[src/rtl/font_loader_pkg.sv]
// rtl/font_loader_pkg.sv - shared types and widths for the glyph-RAM font loader
package font_loader_pkg;

    localparam int ADDR_W = 9;
    localparam int DATA_W = 8;
    localparam int BANK_W = 4;
    localparam logic [7:0] SYNC_BYTE_DEFAULT = 8'hA5;

    typedef enum logic [3:0] {
        ST_IDLE,
        ST_BANK,
        ST_AHI,
        ST_ALO,
        ST_LHI,
        ST_LLO,
        ST_DATA,
        ST_CSUM,
        ST_DONE
    } state_t;

endpackage

[src/rtl/font_loader_timeout.sv]
// rtl/font_loader_timeout.sv - idle-cycle counter with clear/enable and terminal-count flag
module font_loader_timeout #(
    parameter int LIMIT = 1000000
) (
    input  logic clk,
    input  logic resetn,
    input  logic clear,
    input  logic enable,
    output logic expired
);

    localparam int CW = (LIMIT > 1) ? $clog2(LIMIT) : 1;
    localparam logic [CW-1:0] TERM = CW'(LIMIT - 1);

    logic [CW-1:0] count;

    // Saturates at the terminal value so the flag stays up until cleared.
    always_ff @(posedge clk or negedge resetn) begin
        if (!resetn) begin
            count <= '0;
        end else if (clear) begin
            count <= '0;
        end else if (enable && (count != TERM)) begin
            count <= count + 1'b1;
        end
    end

    assign expired = (count == TERM);

endmodule

[src/rtl/font_loader.sv]
// rtl/font_loader.sv - parses framed byte stream and drives the glyph EBR write port
module font_loader
    import font_loader_pkg::*;
#(
    parameter int NUM_BANKS      = 14,
    parameter logic [7:0] SYNC_BYTE = SYNC_BYTE_DEFAULT,
    parameter int TIMEOUT_CYCLES = 1000000
) (
    input  logic              clk,
    input  logic              resetn,
    input  logic [DATA_W-1:0] s_data,
    input  logic              s_valid,
    output logic              s_ready,
    output logic [BANK_W-1:0] wbank,
    output logic [ADDR_W-1:0] waddr,
    output logic [DATA_W-1:0] wdata,
    output logic              wen,
    output logic              done,
    output logic              status_ok
);

    localparam logic [DATA_W-1:0] NUM_BANKS_B = DATA_W'(NUM_BANKS);

    state_t state, state_next;

    logic              xfer;
    logic              idle_clear;
    logic              timed_out;
    logic              abort;
    logic [BANK_W-1:0] bank_r;
    logic              bank_ok;
    logic [ADDR_W-1:0] addr_r;
    logic              len_hi;
    logic [ADDR_W:0]   len_left;
    logic [DATA_W-1:0] sum;

    assign s_ready    = (state != ST_DONE);
    assign xfer       = s_valid && s_ready;
    assign idle_clear = xfer || (state == ST_IDLE) || (state == ST_DONE);
    // An accepted byte always beats an expiring idle counter.
    assign abort      = timed_out && !xfer && (state != ST_IDLE) && (state != ST_DONE);

    font_loader_timeout #(
        .LIMIT(TIMEOUT_CYCLES)
    ) u_timeout (
        .clk    (clk),
        .resetn (resetn),
        .clear  (idle_clear),
        .enable (!idle_clear),
        .expired(timed_out)
    );

    always_ff @(posedge clk or negedge resetn) begin
        if (!resetn) begin
            state <= ST_IDLE;
        end else begin
            state <= state_next;
        end
    end

    always_comb begin
        state_next = state;
        case (state)
            ST_IDLE: if (xfer && (s_data == SYNC_BYTE)) state_next = ST_BANK;
            ST_BANK: if (xfer) state_next = ST_AHI;
            ST_AHI:  if (xfer) state_next = ST_ALO;
            ST_ALO:  if (xfer) state_next = ST_LHI;
            ST_LHI:  if (xfer) state_next = ST_LLO;
            ST_LLO:  if (xfer) state_next = ST_DATA;
            ST_DATA: if (xfer && (len_left == (ADDR_W+1)'(1))) state_next = ST_CSUM;
            ST_CSUM: if (xfer) state_next = ST_DONE;
            ST_DONE: state_next = ST_IDLE;
            default: state_next = ST_IDLE;
        endcase
        if (abort) begin
            state_next = ST_IDLE;
        end
    end

    always_ff @(posedge clk or negedge resetn) begin
        if (!resetn) begin
            bank_r    <= '0;
            bank_ok   <= 1'b0;
            addr_r    <= '0;
            len_hi    <= 1'b0;
            len_left  <= '0;
            sum       <= '0;
            wen       <= 1'b0;
            wbank     <= '0;
            waddr     <= '0;
            wdata     <= '0;
            done      <= 1'b0;
            status_ok <= 1'b0;
        end else begin
            wen  <= 1'b0;
            done <= 1'b0;
            if (xfer) begin
                case (state)
                    ST_BANK: begin
                        bank_r  <= s_data[BANK_W-1:0];
                        bank_ok <= (s_data < NUM_BANKS_B);
                        sum     <= '0;
                    end
                    ST_AHI: addr_r[ADDR_W-1] <= s_data[0];
                    ST_ALO: addr_r[ADDR_W-2:0] <= s_data;
                    ST_LHI: len_hi <= s_data[0];
                    // A zero length field encodes a full 512-byte bank.
                    ST_LLO: len_left <= ({len_hi, s_data} == '0) ? (ADDR_W+1)'(512)
                                                                 : {1'b0, len_hi, s_data};
                    ST_DATA: begin
                        wen      <= bank_ok;
                        wbank    <= bank_r;
                        waddr    <= addr_r;
                        wdata    <= s_data;
                        addr_r   <= addr_r + 1'b1;
                        len_left <= len_left - 1'b1;
                        sum      <= sum + s_data;
                    end
                    ST_CSUM: begin
                        done      <= 1'b1;
                        status_ok <= (s_data == sum) && bank_ok;
                    end
                    default: ;
                endcase
            end
            if (abort) begin
                status_ok <= 1'b0;
            end
        end
    end

endmodule
[config.mk]
export PLATFORM = ihp-sg13g2
export DESIGN_NAME = font_loader
export DESIGN_NICKNAME = d
export VERILOG_FILES = /design/src/rtl/font_loader_pkg.sv /design/src/rtl/font_loader_timeout.sv /design/src/rtl/font_loader.sv
export SDC_FILE = /design/constraint.sdc
export NUM_CORES = 1
export LEC_CHECK = 0
export ABC_AREA = 1
export CORE_AREA = 18 18 129 132
export CTS_CLUSTER_SIZE = 4
export DETAILED_ROUTE_END_ITERATION = 16
export DIE_AREA = 0 0 147 150
export DONT_BUFFER_PORTS = 1
export GPL_TIMING_DRIVEN = 0
export PLACE_DENSITY = 0.81
export SYNTH_ARGS = -nofsm -noshare
export SYNTH_HDL_FRONTEND = slang
export SYNTH_SLANG_ARGS = --single-unit
[constraint.sdc]
create_clock -name clk -period 1.9 [get_ports clk]
set_input_delay 0.19 -clock clk [delete_from_list [all_inputs] [get_ports clk]]
set_output_delay 0.19 -clock clk [all_outputs]
set_load 0.01 [all_outputs]
==> summary.txt, run 1 <==
FLOORPLANNING
---------------------------------------------------------------------------
Number of placement rows                                                 29
Initial core utilization                                             61.29%
I/O pin count                                                            36
Die extent in x                                                      147 um
Die H                                                                150 um
Placeable core region                                           12100 sq um
Total die area                                                  22050 sq um
# Taps                                                                    0

RUN STATUS
---------------------------------------------------------------------------
Status                                                         finished, violations left
Failing checks                                                 max-fanout violations

CRITICAL PATH
---------------------------------------------------------------------------
Setup Crit Path Kind                                           flip-flop to flip-flop
Crit start category                                               flip-flop
Reg2reg start                                                      state[2]
Timing endpoint of the critical path                               waddr[5]
Required time of the critical path                                  2.11 ns
Terminus of the critical flop-to-flop path                         waddr[5]
Worst setup EP type                                               flip-flop
R2R cell count                                                           11
Critical path startpoint                                           state[2]
Worst reg2reg setup slack                                           0.18 ns
Signal arrival time at the worst endpoint                           1.93 ns
Highest fanout seen on the critical path                                  8

POWER
---------------------------------------------------------------------------
Overall power                                                      5.513 mW
Leakage power of the design                                        288.9 nW
Worst-case vdd ir drop                                             7.048 mV
Pwr Density                                                    672.0 nW/um^2

STA
---------------------------------------------------------------------------
Final Skew                                                      0.004260 ns
Highest clock rate                                                580.7 MHz
Period minus WS final                                              1.722 ns
Setup repair after global routing missed its margin                   false
Final Cycle Share                                                    90.64%
Worst slew margin                                                    88.03%
Setup_tns                                                              0 ns
Number of max-fanout violations in the final report                       1
Count of final setup violators                                            0
Number of failing hold endpoints at the final stage                       0
Worst-margin pin slew                                             0.3000 ns
Final slew viol count                                                     0

CELLS AND AREA
---------------------------------------------------------------------------
Area Growth Syn to Fin                                               10.62%
Number of nets in the layout                                            554
Fraction of final layout cells sized beyond drive strength 1         8.453%
FILL cells                                                              573
Antenna diode count                                                       0

SYNTHESIS
---------------------------------------------------------------------------
Most common cell in the synthesized netlist                        dfrbpq_1
Post-synth top area share                                            53.50%
Leading cell types by count after synthesis                    dfrbpq_1, nor2_1, inv_1
Ranking of synthesized cells by area                           dfrbpq_1, nor2_1, nand2_1, o21ai_1, inv_1
Fraction of the yosys area taken by sequential cells                 53.50%
Most area-hungry cell type in the Yosys netlist                    dfrbpq_1
Post-synth net total                                                    502
Yosys Warn Count                                                          1
Number of library cell types mapped by synthesis                         27
Mapped cell area                                                 7417 sq um
Number of instances in the synthesized netlist                          491
Synthesized area per cell                                       15.11 sq um
Prevailing post-synth register cell                                dfrbpq_1
Number of flip-flops and latches in the synthesized netlist              81

CTS
---------------------------------------------------------------------------
Clock sink count                                                         81
CTS max path bufs                                                         2
H-tree level count                                                        4
CTS tree                                                               done
Inserted Clock Buffers                                                   17
CTS clock-pin slew for the worst setup and hold paths               0.04 ns
Master cell of the clock root buffer                                  buf_4
Worst-Skew Late Latency                                             0.34 ns

PLACEMENT
---------------------------------------------------------------------------
Final RePlAce weighted congestion                                    0.4914
Number of port buffers                                                    0
HPWL reported at the end of detailed placement                      9852 um

DRT
---------------------------------------------------------------------------
Average wire per cell in the routed design                         24.73 um
DRC viols                                                                 0
Total via count in the routed design                                   3540
Metal2 wire length                                                  7256 um
Highest metal layer with signal wires                                Metal5
Detail Route Antenna Nets                                                 0
Iter 0 DRT Violations                                                   302
Number of vias per cell after detailed routing                        6.367
Router iterations before antenna repair                                   5
Drt total wl                                                       13750 um
WL Metal4                                                            900 um
WL Metal3                                                           5581 um

GRT
---------------------------------------------------------------------------
Total global routing track utilization                               8.714%
First-pass GRT wire length                                         21540 um
Via count of the first global-routing pass                             3349
Maximum number of pins on one net before global-route repair             30
Global route total overflow                                               0
Initial antenna violation count                                           0

HOLD PATH
---------------------------------------------------------------------------
Worst min-delay path class                                     primary input to flip-flop

RUN
---------------------------------------------------------------------------
Total of max-cap violations                                               0

## report_power, final
| part | switching, mW | internal (mW) |
|---|---|---|
| combinational | 0.631 | 0.395 |
| clock | 0.462 | 0.659 |
| sequential | 0.298 | 3.07 |
## placed cells by master, fill, tap and decap left out
master          n
a21o_1          1
nor2b_2         2
buf_2           8
nand2b_1        4
nor3_2          3
nand3_1        12
nand4_1         5
nand2_1        63
o21ai_1        42
nor3_1         14
dlygate4sd3_1   8
a21oi_1        37
inv_2           2
mux2_1          5
nor2_2          8
nand3b_1        3
buf_8          16
inv_1          83
xnor2_1         5
buf_1          31
inv_4           1
xor2_1          7
a221oi_1        2
nand2_2         6
dfrbpq_1       81
nor4_1         15
a22oi_1        11
nor2_1         78
nor2b_1         2
buf_4           1
## layout make-up
class / instances / area (sq um) / share of cell area (%)
clock buffer: 17 / 391.9 / 4.777
inverter: 71 / 395.5 / 4.821
multi-input combinational: 325 / 2939 / 35.82
clock inverter: 15 / 81.65 / 0.9951
buffer: 14 / 114.3 / 1.393
timing repair buffer: 33 / 313.9 / 3.826
sequential: 81 / 3968 / 48.36
## timing repair
item | CTS | global route
gates resized for setup | 0 | 1
setup buffers | 0 | 0
hold buffers | 7 | 1
hold endpoints to repair | 13 | 2
setup endpoints to repair | 0 | 5
## through the flow
step	area, sq um	setup slack, ns	hold WS [ns]	std cells	util (%)
after detailed placement	7512	0.1993	0.2943	504	62.07
after global routing	8205	0.02088	0.01239	556	67.80
after global placement	7417	0.4639	0.2774	491	61.29
after floorplan	7417	0.5866	0.2645	491	-
final	8205	0.1778	0.01380	556	67.80
after CTS	8099	0.1465	0.002612	543	66.93
## worst min path at each step
stage	depth (start not counted)	slack, ns	endpoint	start
2_1_floorplan	2	0.26	u_timeout.count[17]	u_timeout.count[17]
3_3_place_gp	2	0.28	u_timeout.count[17]	u_timeout.count[17]
3_5_place_dp	2	0.29	bank_r[2]	bank_r[2]
4_1_cts	2	0.003	wdata[5]	s_data[5]
5_1_grt	2	0.01	wdata[7]	s_data[7]
6_report	2	0.01	wdata[5]	s_data[5]
## routing by layer
layer   vias to the layer above  global-route usage, %
Metal5                        -                      0
Metal4                        3                 0.7095
Metal3                      160                  12.08
Metal2                     1582                  23.76
Metal1                     1795                      -
## critical path, stage by stage, from the launching register on
cell and delay (ns):
dfrbpq_1 0.22, inv_1 0.07, nor2_1 0.12, inv_1 0.11
nor2_1 0.18, inv_1 0.08, nor2_1 0.08, buf_2 0.11
buf_1 0.18, buf_2 0.16, buf_1 0.18, a21oi_1 0.11
## flip-flops by register name, indices dropped and copies added, names as in the netlist
register and count:
u_timeout.count 20, len_left 10, addr_r 9, waddr 9, sum 8, wdata 8, bank_r 4, state 4
wbank 4, bank_ok 1, done 1, len_hi 1, status_ok 1, wen 1
## logic make-up (layout without fill, tap and decap cells)
logic type	count (synthesis)	after routing	share of synthesized area (%)
flops	81	81	53.50
xor+xnor	12	12	2.348
compound gates	93	93	11.83
simple gates	215	215	24.22
buf+inv	85	150	6.874
mux	5	5	1.223
Power figures use the tool's default switching activity.
==> run 2: changes to the inputs <==
--- a/config.mk
+++ b/config.mk
@@ -5,11 +5,11 @@
 export SDC_FILE = /design/constraint.sdc
 export NUM_CORES = 1
 export LEC_CHECK = 0
-export ABC_AREA = 1
-export CORE_AREA = 18 18 129 132
+export ABC_AREA = 0
+export CORE_AREA = 18 18 131 134
 export CTS_CLUSTER_SIZE = 4
 export DETAILED_ROUTE_END_ITERATION = 16
-export DIE_AREA = 0 0 147 150
+export DIE_AREA = 0 0 149 152
 export DONT_BUFFER_PORTS = 1
 export GPL_TIMING_DRIVEN = 0
 export PLACE_DENSITY = 0.81
==> run 2 against run 1 <==
The run ends with negative hold slack, max-fanout violations unresolved. Register-to-register slack barely moved. Worst setup slack improved by 0.0030 ns. Clock power about the same. Hold slack worse by 0.043 ns. Flip-flop and latch count unchanged. Sequential share of layout area is 1.3 points lower. Via count increased by 1.9%. Non-clock buffer count rose by 13. Clock skew up 0.00064 ns. Sequential power increased by 2%. Combinational power up 17%. First-iteration DRC count shrank 27%. Critical path type unchanged. Critical endpoint is now sum[1].
==> summary.txt, run 2 <==
CELLS AND AREA
----------------------------------------------------------------------------------
Post-Route Utilization                                                      66.23%   was 67.80%
Most common cell after layout, fill and taps aside                        dfrbpq_1   was inv_1
Register name with the most flops                                     u_timeout.count   unchanged
Area Growth Syn to Fin                                                      9.080%   was 10.62%
Registers with the most flip-flops                                    u_timeout.count (20), len_left (10)   unchanged
Flip-flop count of the largest register, all copies and words added             20   unchanged
Number of nets in the layout                                                   532   was 554
Commonest cells after routing, fill and taps aside                    dfrbpq_1, buf_1, nand2_1, o21ai_1, nor2_1   was inv_1, dfrbpq_1, nor2_1, nand2_1, o21ai_1
Antenna diode count                                                              0   unchanged
Fraction of final layout cells sized beyond drive strength 1                4.307%   was 8.453%

FLOORPLANNING
----------------------------------------------------------------------------------
Die extent in x                                                             149 um   was 147 um
Number of placement rows                                                        30   was 29
Total die area                                                         22650 sq um   was 22050 sq um
I/O pin count                                                                   36   unchanged
Die H                                                                       152 um   was 150 um
# Taps                                                                           0   unchanged
Placeable core region                                                  12740 sq um   was 12100 sq um
Initial core utilization                                                    60.71%   was 61.29%

CRITICAL PATH
----------------------------------------------------------------------------------
Critical path's top delay family                                      buffers and inverters   unchanged
Required time of the critical path                                         2.10 ns   was 2.11 ns
Worst reg2reg setup slack                                                  0.18 ns   about the same
Buf+Inv Stages, Crit Path                                                        7   unchanged
Crit path largest cell delay                                               0.21 ns   was 0.22 ns
R2R cell count                                                                  10   was 11
Signal arrival time at the worst endpoint                                  1.92 ns   was 1.93 ns
Cell at the slowest stage of the critical path                               buf_1   was dfrbpq_1
Worst setup EP type                                                      flip-flop   unchanged
Crit start category                                                      flip-flop   unchanged
Terminus of the critical flop-to-flop path                                  sum[1]   was waddr[5]
Setup Crit Path Kind                                                  flip-flop to flip-flop   unchanged
Reg2reg start                                                             state[2]   unchanged
Most prevalent standard cell on the critical path                            buf_1
Highest fanout seen on the critical path                                         8   unchanged
Ordered list of cells on the worst path                               buf_1, buf_1, inv_1, nor3_1, buf_1, buf_1, buf_1, buf_2, nand2_1, o21ai_1   was inv_1, nor2_1, inv_1, nor2_1, inv_1, nor2_1, buf_2, buf_1, buf_2, buf_1, a21oi_1

GRT
----------------------------------------------------------------------------------
First-pass GRT wire length                                                23180 um   was 21540 um
Initial antenna violation count                                                  0   unchanged
Maximum number of pins on one net before global-route repair                    65   was 30
Via count of the first global-routing pass                                    3565   was 3349
Total global routing track utilization                                      8.822%   was 8.714%
Global route total overflow                                                      0   unchanged

SYNTHESIS
----------------------------------------------------------------------------------
Fraction of the yosys area taken by sequential cells                        51.32%   was 53.50%
Number of library cell types mapped by synthesis                                28   was 27
Most area-hungry cell type in the Yosys netlist                           dfrbpq_1   unchanged
Yosys Warn Count                                                                 1   unchanged
Number of instances in the synthesized netlist                                 474   was 491
Most common cell in the synthesized netlist                               dfrbpq_1   unchanged
Leading cell types by count after synthesis                           dfrbpq_1, nand2_1, o21ai_1   was dfrbpq_1, nor2_1, inv_1
Number of flip-flops and latches in the synthesized netlist                     81   unchanged
Mapped cell area                                                        7733 sq um   was 7417 sq um
Ranking of synthesized cells by area                                  dfrbpq_1, o21ai_1, mux2_1, nand2_1, nor2_1   was dfrbpq_1, nor2_1, nand2_1, o21ai_1, inv_1
Synthesized area per cell                                              16.31 sq um   was 15.11 sq um
Post-synth top area share                                                   51.32%   was 53.50%
Post-synth net total                                                           485   was 502
Prevailing post-synth register cell                                       dfrbpq_1   unchanged

CTS
----------------------------------------------------------------------------------
H-tree level count                                                               4   unchanged
Clock sink count                                                                81   unchanged
Worst-Skew Late Latency                                                    0.33 ns   was 0.34 ns
Inserted Clock Buffers                                                          17   unchanged
CTS tree                                                                      done   unchanged
Master cell of the clock root buffer                                         buf_4   unchanged
CTS clock-pin slew for the worst setup and hold paths                      0.03 ns   was 0.04 ns
CTS max path bufs                                                                2   unchanged
Buffer count from post-CTS setup fixing                                          0   unchanged

RUN
----------------------------------------------------------------------------------
Total of max-cap violations                                                      0   unchanged

DRT
----------------------------------------------------------------------------------
Average wire per cell in the routed design                                26.96 um   was 24.73 um
Router iterations before antenna repair                                          4   was 5
Drt total wl                                                              14390 um   was 13750 um
DRC viols                                                                        0   unchanged
Iter 0 DRT Violations                                                          220   was 302
Number of vias per cell after detailed routing                               6.758   was 6.367
Detail Route Antenna Nets                                                        0   unchanged
Total via count in the routed design                                          3609   was 3540

STA
----------------------------------------------------------------------------------
Final Skew                                                             0.004898 ns   was 0.004260 ns
Final Cycle Share                                                           90.48%   was 90.64%
Worst slew margin                                                           85.60%   was 88.03%
Number of failing hold endpoints at the final stage                             34   was 0
Highest clock rate                                                       581.7 MHz   was 580.7 MHz
Number of max-fanout violations in the final report                              1   unchanged
Final slew viol count                                                            0   unchanged
Setup repair after global routing missed its margin                          false   unchanged
Count of final setup violators                                                   0   unchanged
Period minus WS final                                                     1.719 ns   was 1.722 ns
Worst-margin pin slew                                                    0.3611 ns   was 0.3000 ns
Hold_ws                                                                -0.02885 ns   was 0.01380 ns
Setup_tns                                                                     0 ns   unchanged

PLACEMENT
----------------------------------------------------------------------------------
Number of port buffers                                                           0   unchanged
Final RePlAce weighted congestion                                           0.4660   was 0.4914
HPWL reported at the end of detailed placement                            10470 um   was 9852 um

HOLD PATH
----------------------------------------------------------------------------------
Worst min-delay path class                                            primary input to async pin   was primary input to flip-flop

POWER
----------------------------------------------------------------------------------
Leakage power of the design                                               316.5 nW   was 288.9 nW
Pwr Density                                                           683.2 nW/um^2   was 672.0 nW/um^2
Worst-case vdd ir drop                                                    5.954 mV   was 7.048 mV

RUN STATUS
----------------------------------------------------------------------------------
Failing checks                                                        negative hold slack, max-fanout violations   was max-fanout violations
Status                                                                finished, violations left   unchanged

## run 2: worst max-delay path by stage
stage,start,to,depth (start not counted)
detailed placement,state[2],sum[1],10
floorplan,u_timeout.count[1],u_timeout.count[19],8
finish,state[2],sum[1],10
global route,state[2],sum[1],10
CTS,state[2],sum[1],10
global placement,u_timeout.count[1],u_timeout.count[19],8
## run 2: through the flow
stage	std cells	hold WS (ns)	worst slack (ns)	power (mW)	instance area, sq um
after global placement	474	0.2705	0.2985	4.491	7733
after global routing	534	0.006424	0.03595	6.055	8435
after detailed placement	498	0.2938	0.1452	4.628	7907
after CTS	531	0.001361	0.1361	5.763	8397
final	534	-0.02885	0.1808	5.763	8435
after floorplan	474	0.2612	0.4575	4.241	7733
## run 2: timing repair
action	in CTS	in global routing
setup endpoints to repair	0	7
hold endpoints to repair	18	2
hold buffers	1	1
resized for setup	0	3
## run 2: cells by family (layout without fill, tap and decap cells)
family          after synthesis  in the layout  synth area share (%)
flops                        81             81                 51.32
buf+inv                      53            113                 4.693
simple gates                193            193                 21.63
mux                          22             22                 5.162
xor+xnor                     24             24                 4.505
compound gates              101            101                 12.69
## run 2: where the power goes
part | internal, mW | switching [mW]
Clock | 0.658 | 0.471
Combinational | 0.516 | 0.680
Sequential | 3.09 | 0.343
Total | 4.27 | 1.49
## run 2: per-layer routing
| layer | vias up | track usage, % | wire length (um) |
|---|---|---|---|
| Metal1 | 1796 | - | - |
| Metal3 | 178 | 13.02 | 5912 |
| Metal4 | 4 | 0.5549 | 1008 |
| Metal2 | 1631 | 22.75 | 7439 |
| Metal5 | - | 0 | 34 |
## run 2: area by class of cell
class | count | area (sq um)
fillers | 608 | 4302
flip-flops and latches | 81 | 3968
multi-input cells | 340 | 3406
clock buffers | 17 | 391.9
plain buffers | 32 | 248.6
repair buffers | 28 | 225.0
inverters | 21 | 114.3
clock inverters | 15 | 81.65
==> run 3: changes to the inputs <==
--- a/config.mk
+++ b/config.mk
@@ -6,13 +6,15 @@
 export NUM_CORES = 1
 export LEC_CHECK = 0
 export ABC_AREA = 0
-export CORE_AREA = 18 18 131 134
+export CELL_PAD_IN_SITES_DETAIL_PLACEMENT = 0
+export CELL_PAD_IN_SITES_GLOBAL_PLACEMENT = 1
+export CORE_AREA = 18 18 144 147
 export CTS_CLUSTER_SIZE = 4
 export DETAILED_ROUTE_END_ITERATION = 16
-export DIE_AREA = 0 0 149 152
+export DIE_AREA = 0 0 162 165
 export DONT_BUFFER_PORTS = 1
 export GPL_TIMING_DRIVEN = 0
-export PLACE_DENSITY = 0.81
+export PLACE_DENSITY_LB_ADDON = 0.1
 export SYNTH_ARGS = -nofsm -noshare
 export SYNTH_HDL_FRONTEND = slang
 export SYNTH_SLANG_ARGS = --single-unit
==> run 3 against run 2 <==
Clock-buffer cell count stayed put. The run still ends with negative hold slack, max-fanout violations unresolved. Largest cell class unchanged. Clock power hardly changed. First-iteration DRC count is 2.3% higher. Global-route usage is 1.3 points lower. Largest power group unchanged. Design area is 0.43% higher.
==> summary.txt, run 3 (same netlist as run 2, synthesis figures left out) <==
CELLS AND AREA
----------------------------------------------------------------------------------
Register name with the most flops                                     u_timeout.count   unchanged
Area Growth Syn to Fin                                                      9.549%   was 9.080%
Antenna diode count                                                              0   unchanged
Fraction of final layout cells sized beyond drive strength 1                4.097%   was 4.307%
Design Area, Final                                                      8471 sq um   was 8435 sq um
Registers with the most flip-flops                                    u_timeout.count (20), len_left (10)   unchanged
Most common cell after layout, fill and taps aside                        dfrbpq_1   unchanged
Flip-flop count of the largest register, all copies and words added             20   unchanged
FILL cells                                                                     862   was 608
Number of nets in the layout                                                   535   was 532
Commonest cells after routing, fill and taps aside                    dfrbpq_1, buf_1, nand2_1, o21ai_1, nor2_1   unchanged

STA
----------------------------------------------------------------------------------
Number of failing hold endpoints at the final stage                             52   was 34
Number of max-fanout violations in the final report                              1   unchanged
Final slew viol count                                                            0   unchanged
Period minus WS final                                                     1.689 ns   was 1.719 ns
Final Skew                                                             0.005274 ns   was 0.004898 ns
Setup repair after global routing missed its margin                          false   unchanged
Worst-margin pin slew                                                    0.3807 ns   was 0.3611 ns
Worst slew margin                                                           84.82%   was 85.60%
Final Cycle Share                                                           88.88%   was 90.48%
Highest clock rate                                                       592.2 MHz   was 581.7 MHz
Hold_ws                                                                -0.03623 ns   was -0.02885 ns
Setup_tns                                                                     0 ns   unchanged
Count of final setup violators                                                   0   unchanged

FLOORPLANNING
----------------------------------------------------------------------------------
Placeable core region                                                  15690 sq um   was 12740 sq um
# Taps                                                                           0   unchanged
Initial core utilization                                                    49.29%   was 60.71%
Die extent in x                                                             162 um   was 149 um
I/O pin count                                                                   36   unchanged
Number of placement rows                                                        33   was 30
Total die area                                                         26730 sq um   was 22650 sq um
Die H                                                                       165 um   was 152 um

RUN STATUS
----------------------------------------------------------------------------------
Status                                                                finished, violations left   unchanged
Failing checks                                                        negative hold slack, max-fanout violations   unchanged

HOLD PATH
----------------------------------------------------------------------------------
Worst min-delay path class                                            primary input to async pin   unchanged

CTS
----------------------------------------------------------------------------------
H-tree level count                                                               4   unchanged
CTS max path bufs                                                                2   unchanged
Master cell of the clock root buffer                                         buf_4   unchanged
Clock sink count                                                                81   unchanged
CTS tree                                                                      done   unchanged
Inserted Clock Buffers                                                          17   unchanged
Buffer count from post-CTS setup fixing                                          0   unchanged
Worst-Skew Late Latency                                                    0.34 ns   was 0.33 ns
CTS clock-pin slew for the worst setup and hold paths                      0.03 ns   about the same

DRT
----------------------------------------------------------------------------------
Metal2 wire length                                                         7467 um   was 7439 um
Router iterations before antenna repair                                          4   unchanged
Total via count in the routed design                                          3440   was 3609
Number of vias per cell after detailed routing                               6.406   was 6.758
Drt total wl                                                              14250 um   was 14390 um
WL Metal3                                                                  6349 um   was 5912 um
WL Metal4                                                                   428 um   was 1008 um
Average wire per cell in the routed design                                26.53 um   was 26.96 um
Detail Route Antenna Nets                                                        0   unchanged
DRC viols                                                                        0   unchanged
Iter 0 DRT Violations                                                          225   was 220

CRITICAL PATH
----------------------------------------------------------------------------------
Highest fanout seen on the critical path                                         4   was 8
Reg2reg start                                                         u_timeout.count[1]   was state[2]
Terminus of the critical flop-to-flop path                            u_timeout.count[17]   was sum[1]
Signal arrival time at the worst endpoint                                  1.91 ns   was 1.92 ns
Worst setup EP type                                                      flip-flop   unchanged
R2R cell count                                                                   8   was 10
Setup Crit Path Kind                                                  flip-flop to flip-flop   unchanged
Required time of the critical path                                         2.12 ns   was 2.10 ns
Worst reg2reg setup slack                                                  0.21 ns   was 0.18 ns
Crit start category                                                      flip-flop   unchanged

GRT
----------------------------------------------------------------------------------
Total global routing track utilization                                      7.491%   was 8.822%
Global route total overflow                                                      0   unchanged
Initial antenna violation count                                                  0   unchanged
Via count of the first global-routing pass                                    3488   was 3565
First-pass GRT wire length                                                22560 um   was 23180 um
Maximum number of pins on one net before global-route repair                    63   was 65

POWER
----------------------------------------------------------------------------------
Pwr Density                                                           676.3 nW/um^2   was 683.2 nW/um^2
Worst-case vdd ir drop                                                    15.56 mV   was 5.954 mV
Leakage power of the design                                               494.6 nW   was 316.5 nW

RUN
----------------------------------------------------------------------------------
Total of max-cap violations                                                      0   unchanged

PLACEMENT
----------------------------------------------------------------------------------
HPWL reported at the end of detailed placement                            10050 um   was 10470 um
Instance area at placement                                              7907 sq um   unchanged
Final RePlAce weighted congestion                                           0.5026   was 0.4660
Number of port buffers                                                           0   unchanged

run 3: how the worst max path moves through the flow:
stage	startpoint	to	slack, ns	cells past startpoint
6_report	u_timeout.count[1]	u_timeout.count[17]	0.21	8
5_1_grt	state[2]	wbank[1]	0.05	9
4_1_cts	state[2]	waddr[8]	0.09	9
3_5_place_dp	state[2]	waddr[6]	0.13	9
3_3_place_gp	u_timeout.count[1]	u_timeout.count[19]	0.27	8
2_1_floorplan	u_timeout.count[1]	u_timeout.count[19]	0.46	8
run 3: area by class of cell:
class | count | area, sq um | area share (%)
repair buffers | 31 | 264.9 | 3.127
multi-input cells | 340 | 3402 | 40.16
clock buffers | 17 | 391.9 | 4.626
plain buffers | 32 | 248.6 | 2.934
clock inverters | 15 | 81.65 | 0.9638
flip-flops and latches | 81 | 3968 | 46.84
inverters | 21 | 114.3 | 1.349
run 3: stage by stage:
stage          worst slack [ns]  instances  util [%]  power [mW]  hold slack [ns]
6_report                 0.2112        537     54.00       5.729         -0.03623
5_1_grt                 0.05429        537     54.00       6.060         -0.02488
3_5_place_dp             0.1299        498     50.40       4.606           0.2839
3_3_place_gp             0.2683        474     49.29       4.532           0.2742
4_1_cts                 0.09293        533     53.74       5.767         0.001412
2_1_floorplan            0.4575        474         -       4.241           0.2612
run 3: routing by layer:
layer / part of all wire (%) / GRT usage, %
Metal2: 52 / 19.06
Metal3: 45 / 11.81
Metal4: 3.0 / 0
Metal5: 0 / 0
run 3: report_power, final:
| group | switching, mW | internal, mW |
|---|---|---|
| Combinational | 0.653 | 0.518 |
| Sequential | 0.329 | 3.09 |
| Clock | 0.475 | 0.659 |
run 3: repair_timing:
action                                 in CTS  in global routing
endpoints found under the hold margin      19                  7
gates resized for setup                     0                  2
setup endpoints to repair                   0                 15
hold buffers                                3                  1
run 3: worst max-delay path, stage by stage (launching register included):
cell,delay [ns]
dfrbpq_1,0.22
and4_1,0.18
buf_8,0.08
nand4_1,0.27
nor4_2,0.28
nand3_1,0.25
nor2_1,0.13
xnor2_1,0.11
nor2_1,0.04
